### config.mk
export PLATFORM = ihp-sg13g2
export DESIGN_NAME = edge_req_arbiter
export DESIGN_NICKNAME = d
export VERILOG_FILES = /design/src/rtl/edge_arb_pkg.sv /design/src/rtl/pe_pulse.sv /design/src/rtl/edge_req_arbiter.sv
export SDC_FILE = /design/constraint.sdc
export NUM_CORES = 1
export LEC_CHECK = 0
export ABC_AREA = 1
export BUFFER_PORTS_ARGS = -buffer_cell sg13g2_buf_2
export CAP_MARGIN = 20
export CORE_MARGIN = 30
export CORE_UTILIZATION = 64
export CTS_BUF_LIST = sg13g2_buf_4
export CTS_CLUSTER_SIZE = 5
export DETAILED_ROUTE_END_ITERATION = 7
export GPL_TIMING_DRIVEN = 0
export HOLD_SLACK_MARGIN = 0.05
export PLACE_DENSITY_LB_ADDON = 0.15
export SYNTH_ARGS = -nofsm -noshare
export SYNTH_HDL_FRONTEND = slang
export SYNTH_SLANG_ARGS = --single-unit
### constraint.sdc
create_clock -name clk -period 1.7 [get_ports clk]
set_input_delay 0.085 -clock clk [delete_from_list [all_inputs] [get_ports clk]]
set_output_delay 0.085 -clock clk [all_outputs]
set_load 0.005 [all_outputs]
### src/rtl/edge_arb_pkg.sv
// edge_arb_pkg: shared types and default sizing for the edge request arbiter.
// Holds the arbiter FSM state enum and the default N / TIMEOUT values.
package edge_arb_pkg;

  localparam int DEF_N       = 4;
  localparam int DEF_TIMEOUT = 255;

  typedef enum logic {
    IDLE  = 1'b0,
    GRANT = 1'b1
  } arb_state_e;

endpackage

### src/rtl/pe_pulse.sv
// pe_pulse: two-flop synchronizer plus rising-edge detector for one async line.
// Ports: clk, reset (async, active-high), i_async in, o_pulse one-cycle event.
module pe_pulse (
  input  logic clk,
  input  logic reset,
  input  logic i_async,
  output logic o_pulse
);

  logic       r_s0;
  logic       r_s1;
  logic       r_prev;
  logic       r_arm;
  logic [1:0] r_rdy;

  // r_rdy marks when r_s1 holds a real sample after reset.
  // r_arm only sets once that sample is low, so a line that
  // was already high at reset release cannot fire an event.
  always_ff @(posedge clk or posedge reset) begin
    if (reset) begin
      r_s0   <= 1'b0;
      r_s1   <= 1'b0;
      r_prev <= 1'b0;
      r_arm  <= 1'b0;
      r_rdy  <= 2'b00;
    end else begin
      r_s0   <= i_async;
      r_s1   <= r_s0;
      r_prev <= r_s1;
      r_rdy  <= {r_rdy[0], 1'b1};
      if (r_rdy[1] && !r_s1)
        r_arm <= 1'b1;
    end
  end

  assign o_pulse = r_s1 & ~r_prev & r_arm;

endmodule

### src/rtl/edge_req_arbiter.sv
// edge_req_arbiter: round-robin arbiter for edge-triggered requests with timeout.
// Ports: clk, reset, req[N], done, clear_overrun -> grant[N], busy, pending[N], overrun[N], timeout.
module edge_req_arbiter
  import edge_arb_pkg::*;
#(
  parameter int N       = DEF_N,
  parameter int TIMEOUT = DEF_TIMEOUT
) (
  input  logic         clk,
  input  logic         reset,
  input  logic [N-1:0] req,
  input  logic         done,
  input  logic         clear_overrun,
  output logic [N-1:0] grant,
  output logic         busy,
  output logic [N-1:0] pending,
  output logic [N-1:0] overrun,
  output logic         timeout
);

  localparam int PW = (N > 1) ? $clog2(N) : 1;
  localparam int TW = $clog2(TIMEOUT + 1);
  localparam logic [TW-1:0] T_LAST = TW'(TIMEOUT - 1);
  localparam logic [PW-1:0] P_LAST = PW'(N - 1);

  arb_state_e    r_state;
  logic [N-1:0]  r_grant;
  logic          r_busy;
  logic [N-1:0]  r_pending;
  logic [N-1:0]  r_overrun;
  logic          r_timeout;
  logic [PW-1:0] r_rr_ptr;
  logic [PW-1:0] r_gidx;
  logic [TW-1:0] r_timer;

  logic [N-1:0]  w_ev;
  logic [N-1:0]  w_sel_oh;
  logic [PW-1:0] w_sel_idx;
  logic          w_sel_vld;
  logic          w_enter;
  logic [N-1:0]  w_clr;
  logic [N-1:0]  w_ovr_set;
  logic [N-1:0]  w_pend_nxt;
  logic [N-1:0]  w_ovr_nxt;
  logic [PW-1:0] w_nxt_ptr;

  for (genvar g = 0; g < N; g++) begin : g_sync
    pe_pulse u_pe (
      .clk     (clk),
      .reset   (reset),
      .i_async (req[g]),
      .o_pulse (w_ev[g])
    );
  end

  // First pending channel at or after rr_ptr, wrapping.
  always_comb begin
    int j;
    j         = 0;
    w_sel_oh  = '0;
    w_sel_idx = '0;
    w_sel_vld = 1'b0;
    for (int k = 0; k < N; k++) begin
      j = int'(r_rr_ptr) + k;
      if (j >= N)
        j = j - N;
      if (!w_sel_vld && r_pending[j]) begin
        w_sel_vld   = 1'b1;
        w_sel_idx   = PW'(j);
        w_sel_oh[j] = 1'b1;
      end
    end
  end

  assign w_enter = (r_state == IDLE) && w_sel_vld;
  assign w_clr   = w_enter ? w_sel_oh : '0;

  // A new event on a channel that stays pending is an overrun.
  // An event on the bit being granted just re-arms it.
  assign w_ovr_set  = w_ev & r_pending & ~w_clr;
  assign w_pend_nxt = (r_pending & ~w_clr) | w_ev;
  assign w_ovr_nxt  = (clear_overrun ? '0 : r_overrun)
                    | w_ovr_set;

  assign w_nxt_ptr = (r_gidx == P_LAST) ? '0
                   : r_gidx + PW'(1);

  always_ff @(posedge clk or posedge reset) begin
    if (reset) begin
      r_state   <= IDLE;
      r_grant   <= '0;
      r_busy    <= 1'b0;
      r_pending <= '0;
      r_overrun <= '0;
      r_timeout <= 1'b0;
      r_rr_ptr  <= '0;
      r_gidx    <= '0;
      r_timer   <= '0;
    end else begin
      r_pending <= w_pend_nxt;
      r_overrun <= w_ovr_nxt;
      r_timeout <= 1'b0;
      unique case (r_state)
        IDLE: begin
          if (w_sel_vld) begin
            r_state <= GRANT;
            r_grant <= w_sel_oh;
            r_busy  <= 1'b1;
            r_gidx  <= w_sel_idx;
            r_timer <= '0;
          end
        end
        GRANT: begin
          // done wins over a coincident expiry
          if (done) begin
            r_state  <= IDLE;
            r_grant  <= '0;
            r_busy   <= 1'b0;
            r_rr_ptr <= w_nxt_ptr;
          end else if (r_timer == T_LAST) begin
            r_state   <= IDLE;
            r_grant   <= '0;
            r_busy    <= 1'b0;
            r_rr_ptr  <= w_nxt_ptr;
            r_timeout <= 1'b1;
          end else begin
            r_timer <= r_timer + TW'(1);
          end
        end
        default: r_state <= IDLE;
      endcase
    end
  end

  assign grant   = r_grant;
  assign busy    = r_busy;
  assign pending = r_pending;
  assign overrun = r_overrun;
  assign timeout = r_timeout;

endmodule

==> results of run 1 <==
[critical path, stage by stage (launching register included)]
cell and delay (ns):
dfrbpq_1 0.22, buf_16 0.09, buf_4 0.13, buf_16 0.09
buf_2 0.12, o21ai_1 0.11, nor2_2 0.11, a21oi_2 0.11
inv_4 0.06, nand2_2 0.07, buf_8 0.09, buf_2 0.12
o21ai_1 0.10
[sequential cells by signal, summed over array words and instances, names as in the netlist, 2 cells and up]
name	cells
r_timer	8
g_sync.u_pe.r_arm	4
g_sync.u_pe.r_prev	4
g_sync.u_pe.r_s0	4
g_sync.u_pe.r_s1	4
grant	4
overrun	4
pending	4
g_sync.u_pe.r_rdy	2
r_gidx	2
r_rr_ptr	2
[final cells by class]
class / instances / area, um^2
timing repair buffer: 37 / 363
tie: 1 / 7.26
fill: 259 / 1470
clock inverter: 3 / 16.3
buffer: 3 / 114
sequential: 45 / 2200
inverter: 37 / 223
clock buffer: 9 / 131
multi-input combinational: 140 / 1280
[timing repair]
action | in CTS | in global routing
setup endpoints to repair | 23 | 7
setup buffers | 1 | 0
resized for setup | 3 | 2
hold endpoints to repair | 5 | 0
pin swaps | 1 | 0
hold buffers | 5 | 0
[worst paths after layout]
path	end	depth (start not counted)	startpoint
setup / recovery	r_timer[2]$_DFFE_PP0P_	12	r_rr_ptr[0]$_DFFE_PP0P_
max in group asynchronous	g_sync[0].u_pe.r_prev$_DFF_PP0_	5	reset
setup reg to reg	r_timer[2]$_DFFE_PP0P_	12	r_rr_ptr[0]$_DFFE_PP0P_
min in group asynchronous	r_rr_ptr[1]$_DFFE_PP0P_	2	reset
hold reg to reg	g_sync[1].u_pe.r_s1$_DFF_PP0_	0	g_sync[1].u_pe.r_s0$_DFF_PP0_
hold / removal	overrun[3]$_DFF_PP0_	4	clear_overrun
[synthesized netlist by cell type (3+ instances only)]
master,n
dfrbpq_1,45
nand2_1,44
inv_1,33
o21ai_1,19
nand3_1,16
nand2_2,13
nor2_1,11
nor3_1,6
a21o_1,4
nand3b_1,4
nor2_2,4
a22oi_1,3
nand4_1,3
nor2b_1,3
[stage by stage]
step           setup WS [ns]  cells  cell area [um^2]
2_1_floorplan          0.617    226              3830
6_report               0.153    275              4340
4_1_cts               0.0378    275              4330
3_3_place_gp           0.323    247              4020
5_1_grt               0.0512    275              4340
3_5_place_dp          -0.291    257              4090
[per-layer routing]
layer | vias to the layer above | GRT usage | wire, um
Metal1 | 850 | - | -
Metal2 | 668 | 0.111 | 3290
Metal3 | 19 | 0.0708 | 2480
Metal4 | 0 | 0 | 86
Metal5 | - | 0 | 0
[power groups by stage]
stage,sequential [uW],clock [uW],combinational [uW]
floorplan,1820,0,845
global placement,1840,0,1090
detailed placement,1850,0,1140
CTS,1830,431,1160
global route,1850,466,1300
finish,1830,417,1160
[logic make-up after synthesis]
group / after synthesis / share of synthesized area
AOI/OAI and AO/OA: 29 / 0.0754
xor gates and xnor gates: 1 / 0.00379
muxes: 1 / 0.00474
buffers and inverters: 40 / 0.0882
and+or+nand+nor: 109 / 0.250
other: 1 / 0.00190
DFF: 45 / 0.576
==> impl_metrics.toml, run 1 <==
[timing]
maxSlewViolCount = 0
tightest_slew_ns = 0.234
setup-tns-final_ns = 0
hold_violations = 0
setup_viol = 0
rsz0062_at_grt = "false"
timing.fmax_mhz = 646
finalCriticalPeriod_ns = 1.55
skew_ns = 0.00329
slew_headroom = 0.907
holdWs_ns = 0.0830
fanout_violations = 0
fin_crit_sh = 0.910

[yosys]
synth.largest_area_cell = "dfrbpq_1"
synth_cells = 226
synth_cell_types = 29
synth_top_cells_by_area = "dfrbpq_1, nand2_1, inv_1"
synthesis.nets = 234
netlist_area_um2 = 3830
yosysTopAreaCellShare = 0.576
yosysSeqAreaShare = 0.576
synth-seq-cells = 45
avgSynthCellArea_um2 = 16.9
ys_warn_count = 1
ys.flop_type = "dfrbpq_1"

[critical_path]
crit_path_end_kind = "register"
cp.required_ns = 1.79
crit_fanout = 8
worstSetupPathType = "reg -> reg"
start_kind = "register"
reg2reg_setup_slack_ns = 0.15
worst-endpoint-arrival_ns = 1.64

[drt]
drt_iter0_drc = 115
routed_wl_um = 5850
num_vias = 1537
wire_per_inst_um = 21.3
ant_nets = 0
via_per_inst = 5.59
drc_errors = 0
drtPass1Iterations = 4

[flow_run]
cap_violations = 0

[run_status]
outcome = "finished clean"

[power_and_ir_drop]
clock_power_share = 0.122
p_switching_uw = 976
power.total_uw = 3400
pwr-share-comb = 0.341
internal-power_uw = 2430
irDropWorstVdd_uv = 5310
seq_power_share = 0.537
leakagePower_uw = 0.119
powerDensity_nw_per_um2 = 784
switching_share = 0.287

[clocking]
numClockSinks = 45
cts_tree = "built"
cts_max_level = 3
cts.clk_slew.worst_paths_ns = 0.04
clock_latency_ns = 0.22
clock_tree.root_cell = "buf_4"
clockBufferDepth = 2
cts_made_buffers = 9

[layout]
layout-drive-gt1-share = 0.225
post-route-util = 0.748
area_delta_synth_final_pct = 13.4
layout_common_cells = "dfrbpq_1, nand2_1, inv_1, buf_2, o21ai_1"
n_antenna_cell = 0
nNetsFinal = 282
mostFrequentLayoutCell = "dfrbpq_1"

[place]
dpl.hpwl_um = 4620
gp_congestion = 0.489
port_buffers = 21

[grt]
grt_pass1_wl_um = 9640
grt_antenna_before_repair = 0
gr-usage-all-layers = 0.0444
grt-ovfl-total = 0
grt_max_degree = 9
first_global_vias = 1594

[die]
ios = 22
die_w_um = 137
core_area_um2 = 5810
initial_utilization = 0.659
rows = 20
num_tap_cells = 0
dieArea_um2 = 18900
die_h_um = 137

[min_path]
min_path_type = "in -> reg"
(Power assumes the default switching activity.)
==> run 2, diff against run 1 <==
--- a/config.mk
+++ b/config.mk
@@ -10,12 +10,12 @@
 export CAP_MARGIN = 20
 export CORE_MARGIN = 30
 export CORE_UTILIZATION = 64
-export CTS_BUF_LIST = sg13g2_buf_4
+export CTS_BUF_LIST = sg13g2_buf_8
 export CTS_CLUSTER_SIZE = 5
 export DETAILED_ROUTE_END_ITERATION = 7
 export GPL_TIMING_DRIVEN = 0
 export HOLD_SLACK_MARGIN = 0.05
-export PLACE_DENSITY_LB_ADDON = 0.15
+export PLACE_DENSITY = 0.92
 export SYNTH_ARGS = -nofsm -noshare
 export SYNTH_HDL_FRONTEND = slang
 export SYNTH_SLANG_ARGS = --single-unit
==> run 2 against run 1 <==
- total power increased by 7.7%
- largest power group unchanged
- cell area increased by 1.8%
- die area unchanged
==> impl_metrics.toml, run 2 (synthesized netlist as in run 1, its figures left out) <==
[run_status]
outcome = "finished clean"

[timing]
fin_ws_ns = 0.102
finalCriticalPeriod_ns = 1.60
fanout_violations = 0
slew_headroom = 0.909
setup_viol = 0
timing.fmax_mhz = 626
hold_violations = 0
fin_crit_sh = 0.940
skew_ns = 0.00315
tightest_slew_ns = 0.227
rsz0062_at_grt = "false"
maxSlewViolCount = 0

[grt]
gr-usage-all-layers = 0.0470
first_global_vias = 1634
grt_max_degree = 9
grt_pass1_wl_um = 10200
grt-ovfl-total = 0
grt_antenna_before_repair = 0

[die]
dieArea_um2 = 18900
initial_utilization = 0.659
die_h_um = 137
rows = 20
ios = 22
core_area_um2 = 5810
num_tap_cells = 0
die_w_um = 137

[clocking]
cts.clk_slew.worst_paths_ns = 0.03
clock_latency_ns = 0.17
cts_max_level = 3
clock_tree.root_cell = "buf_8"
cts_tree = "built"
numClockSinks = 45
cts_made_buffers = 9
clockBufferDepth = 2

[place]
placed_cell_area_um2 = 4090
gp_congestion = 0.478
dpl.hpwl_um = 4910
port_buffers = 21
place_ws_ns = -0.268

[critical_path]
worstSetupPathType = "reg -> reg"
reg2regPathDepth = 15
worst-endpoint-arrival_ns = 1.65
r2r-start = "r_rr_ptr[0]$_DFFE_PP0P_"
cp.required_ns = 1.75
crit_fanout = 8
r2r-end = "overrun[2]$_DFF_PP0_"
start_kind = "register"
reg2reg_setup_slack_ns = 0.10
crit_path_end_kind = "register"

[min_path]
holdPathStages = 4
whs_endpoint = "overrun[0]$_DFF_PP0_"
min_path_type = "in -> reg"
hp-start = "clear_overrun"

[power_and_ir_drop]
powerDensity_nw_per_um2 = 830
irDropWorstVdd_uv = 6380
leakagePower_uw = 0.123

[drt]
num_vias = 1574
drc_errors = 0
wire_per_inst_um = 22.7
metal2Wirelength_um = 3680
wl_metal3_um = 2310
via_per_inst = 5.72
wl_metal4_um = 257
top_layer = "Metal5"
ant_nets = 0
routed_wl_um = 6250
drt_iter0_drc = 71
drtPass1Iterations = 4

[layout]
n_antenna_cell = 0
max_flop_register = "r_timer"
nNetsFinal = 282
largest_reg_flops = 8
seqCellArea_um2 = 2200
mostFrequentLayoutCell = "dfrbpq_1"
design_area_um2 = 4420
layout_common_cells = "dfrbpq_1, nand2_1, inv_1, buf_2, o21ai_1"
fill_cells = 229
multi_input_area_um2 = 1280
layout-drive-gt1-share = 0.225
area_delta_synth_final_pct = 15.4

[flow_run]
cap_violations = 0
-- run 2: cell types whose count changed in the layout (fill, tap and decap cells not counted) --
cell   delta
buf_4    -10
buf_2     +1
buf_8     +9
-- run 2: routing by layer --
| layer | vias up | track usage |
|---|---|---|
| Metal1 | 849 | - |
| Metal2 | 675 | 0.133 |
| Metal3 | 48 | 0.0633 |
| Metal4 | 2 | 0 |
| Metal5 | - | 0 |
-- run 2: repair_timing --
item	4_1_cts	5_1_grt
resized for setup	2	2
setup buffers	1	0
hold endpoints to repair	5	0
hold buffers	5	0
setup endpoints to repair	22	18
pin swaps	1	0
-- run 2: critical path, cell delays in order (launching register included) --
cell,delay [ns]
dfrbpq_1,0.21
buf_16,0.09
buf_2,0.16
buf_16,0.12
buf_2,0.12
nor2_1,0.06
nor2b_1,0.10
nand2_2,0.07
nand2_2,0.10
nand3_1,0.13
nand2_1,0.06
nand2_1,0.06
nand2_1,0.05
nand2_2,0.06
nand3_1,0.06
nand2_1,0.05
-- run 2: layout make-up --
cell class                      count  area share
Buffer                              3      0.0259
Clock buffer                        9      0.0481
Clock inverter                      3     0.00370
Inverter                           37      0.0505
Multi-Input combinational cell    140       0.290
Sequential cell                    45       0.499
Tie cell                            1     0.00164
Timing Repair Buffer               37      0.0809
-- run 2: worst max-delay path by stage --
stage	from	endpoint	slack, ns
floorplan	reset	busy$_DFFE_PP0P_	0.62
global placement	reset	r_rr_ptr[0]$_DFFE_PP0P_	0.32
detailed placement	r_rr_ptr[0]$_DFFE_PP0P_	r_timer[2]$_DFFE_PP0P_	-0.27
CTS	r_rr_ptr[0]$_DFFE_PP0P_	r_timer[2]$_DFFE_PP0P_	0.007
global route	r_rr_ptr[0]$_DFFE_PP0P_	overrun[2]$_DFF_PP0_	0.007
finish	r_rr_ptr[0]$_DFFE_PP0P_	overrun[2]$_DFF_PP0_	0.10
-- run 2: stage by stage --
| step | hold slack [ns] | utilization | TNS, ns | std cells | power, uW |
|---|---|---|---|---|---|
| 6_report | 0.140 | 0.761 | 0 | 275 | 3670 |
| 5_1_grt | 0.159 | 0.761 | 0 | 275 | 3860 |
| 4_1_cts | 0.136 | 0.760 | 0 | 275 | 3670 |
| 3_3_place_gp | 0.176 | 0.692 | 0 | 247 | 2920 |
| 2_1_floorplan | 0.117 | - | 0 | 226 | 2670 |
| 3_5_place_dp | 0.176 | 0.704 | -2.72 | 257 | 3010 |
-- run 2: report_power, final --
group	total [uW]	internal, uW	switching (uW)
sequential	1830	1720	113
clock	650	394	256
combinational	1180	508	676
total	3670	2620	1040
==> run 3, diff against run 2 <==
--- a/config.mk
+++ b/config.mk
@@ -5,17 +5,18 @@
 export SDC_FILE = /design/constraint.sdc
 export NUM_CORES = 1
 export LEC_CHECK = 0
-export ABC_AREA = 1
 export BUFFER_PORTS_ARGS = -buffer_cell sg13g2_buf_2
 export CAP_MARGIN = 20
+export CELL_PAD_IN_SITES_DETAIL_PLACEMENT = 0
+export CELL_PAD_IN_SITES_GLOBAL_PLACEMENT = 1
 export CORE_MARGIN = 30
-export CORE_UTILIZATION = 64
+export CORE_UTILIZATION = 52
 export CTS_BUF_LIST = sg13g2_buf_8
 export CTS_CLUSTER_SIZE = 5
 export DETAILED_ROUTE_END_ITERATION = 7
 export GPL_TIMING_DRIVEN = 0
 export HOLD_SLACK_MARGIN = 0.05
-export PLACE_DENSITY = 0.92
+export PLACE_DENSITY = 0.91
 export SYNTH_ARGS = -nofsm -noshare
 export SYNTH_HDL_FRONTEND = slang
 export SYNTH_SLANG_ARGS = --single-unit
==> run 3 against run 2 <==
- sequential power about the same
- non-clock buffer count increased by 4
- synthesized area decreased by 9.7%
- largest cell class unchanged
==> impl_metrics.toml, run 3 <==
[run_status]
outcome = "finished clean"

[yosys]
yosysMostFrequentCell = "dfrbpq_1"
ys_warn_count = 1
synth.largest_area_cell = "dfrbpq_1"
synth_cell_types = 26
synth_top_cells_by_area = "dfrbpq_1, o21ai_1, a21o_1"
synth-seq-cells = 45
yosysTopAreaCellShare = 0.638
netlist_area_um2 = 3450
yosysSeqAreaShare = 0.638
ys_top_cells_by_count = "dfrbpq_1, o21ai_1, nand2_1"
synthesis.nets = 188
avgSynthCellArea_um2 = 19.2
synth_cells = 180
ys.flop_type = "dfrbpq_1"

[grt]
grt_pass1_wl_um = 8660
grt-ovfl-total = 0
grt_max_degree = 9
first_global_vias = 1419
gr-usage-all-layers = 0.0385
grt_antenna_before_repair = 0

[critical_path]
endpoint = "r_timer[7]$_DFFE_PP0P_"
crit_path_end_kind = "register"
reg2regPathDepth = 7
start_kind = "register"
worst-endpoint-arrival_ns = 1.38
crit_fanout = 8
cp.required_ns = 1.75
worstSetupPathType = "reg -> reg"
r2r-end = "r_timer[7]$_DFFE_PP0P_"
r2r-start = "r_state$_DFF_PP0_"
reg2reg_setup_slack_ns = 0.38
startpoint = "r_state$_DFF_PP0_"

[clocking]
numClockSinks = 45
clock_tree.root_cell = "buf_8"
ctsResizeCount = 0
clockBufferDepth = 2
clock_latency_ns = 0.17
cts_made_buffers = 9
cts_tree = "built"
cts_max_level = 3
cts.clk_slew.worst_paths_ns = 0.03

[timing]
maxSlewViolCount = 0
setup_viol = 0
hold_violations = 0
setup-tns-final_ns = 0
fin_crit_sh = 0.778
finalCriticalPeriod_ns = 1.32
holdWs_ns = 0.134
fanout_violations = 0
slew_headroom = 0.906
skew_ns = 0.00285
timing.fmax_mhz = 756
tightest_slew_ns = 0.235
rsz0062_at_grt = "false"
fin_ws_ns = 0.378

[place]
place_ws_ns = 0.403
gp_congestion = 0.482
port_buffers = 21
dpl.cell_count = 214
dpl.hpwl_um = 4090

[layout]
layout_common_cells = "dfrbpq_1, o21ai_1, buf_2, nand2_1, buf_1"
largest_reg_flops = 8
fill_cells = 325
mostFrequentLayoutCell = "dfrbpq_1"
nNetsFinal = 237
area_delta_synth_final_pct = 16.8
layout-drive-gt1-share = 0.152
n_antenna_cell = 0
seqCellArea_um2 = 2200
max_flop_register = "r_timer"
post-route-util = 0.626
fin_cells = 230
multi_input_area_um2 = 1110

[drt]
num_vias = 1385
via_per_inst = 6.02
drtPass1Iterations = 4
ant_nets = 0
routed_wl_um = 5400
drt_iter0_drc = 31
drc_errors = 0
wire_per_inst_um = 23.5

[min_path]
min_path_type = "in -> reg"

[flow_run]
cap_violations = 0

[die]
ios = 22
rows = 21
dieArea_um2 = 20000
core_area_um2 = 6440
num_tap_cells = 0
die_w_um = 142
die_h_um = 142
initial_utilization = 0.536

[power_and_ir_drop]
powerDensity_nw_per_um2 = 791
leakagePower_uw = 0.176
irDropWorstVdd_uv = 3580
==> run 3: changes by cell type in the layout (fill, tap and decap cells not counted), moves of 6 or more <==
cell      before  now
inv_1         36   15
nand2_1       44   18
a21o_1         4   11
nand3_1       16   10
nand2_2       13    0
nand2b_1       1    7
a21oi_1        2   10
buf_1          8   16
==> run 3: routing by layer <==
metal / share of wire / wire length, um / vias to the layer above / global-route usage
Metal1: - / - / 744 / -
Metal2: 0.54 / 2920 / 616 / 0.0945
Metal3: 0.44 / 2370 / 25 / 0.0623
Metal4: 0.021 / 112 / 0 / 0.000915
Metal5: 0 / 0 / - / 0
==> run 3: what timing repair did <==
action,in CTS,in global routing
hold endpoints to repair,4,0
hold buffers,4,0
setup buffers,0,0
==> run 3: how the worst min path moves through the flow <==
stage	cells after the start	startpoint	slack [ns]	to
final	3	clear_overrun	0.13	overrun[0]$_DFF_PP0_
after global routing	3	clear_overrun	0.14	overrun[0]$_DFF_PP0_
after CTS	3	clear_overrun	0.12	overrun[0]$_DFF_PP0_
after detailed placement	1	req[2]	0.18	g_sync[2].u_pe.r_s0$_DFF_PP0_
after global placement	1	req[3]	0.18	g_sync[3].u_pe.r_s0$_DFF_PP0_
after floorplan	0	req[0]	0.12	g_sync[0].u_pe.r_s0$_DFF_PP0_
==> run 3: kinds of logic (layout without fill, tap and decap cells) <==
group / count (synthesis) / in the layout / share of synthesized area
compound gates: 47 / 47 / 0.138
xor+xnor: 3 / 3 / 0.0126
buf+inv: 18 / 68 / 0.0373
flops: 45 / 45 / 0.638
mux: 1 / 1 / 0.00525
other cells: 1 / 1 / 0.00210
simple gates: 65 / 65 / 0.166
==> run 3: critical path: stages, from the launching register on <==
cell      delay [ns]
dfrbpq_1        0.19
buf_8           0.07
buf_1           0.15
inv_1           0.15
nor2_1          0.17
nand2_1         0.20
nor4_1          0.17
a21o_1          0.11
==> run 3: final cells by class <==
type | instances | area share
multi-input cells | 116 | 0.276
inverters | 12 | 0.0162
repair buffers | 38 | 0.0868
tie cells | 1 | 0.00180
plain buffers | 6 | 0.0157
clock buffers | 9 | 0.0526
flip-flops and latches | 45 | 0.547
clock inverters | 3 | 0.00405
==> run 3: report_power, final <==
part           switching, uW  internal [uW]
clock network            258            394
logic                    396            316
registers                113           1710
==> run 3: through the flow <==
stage | cell area [um^2] | power, uW
global route | 4030 | 3340
floorplan | 3450 | 2290
CTS | 4030 | 3210
global placement | 3650 | 2490
finish | 4030 | 3190
detailed placement | 3740 | 2550
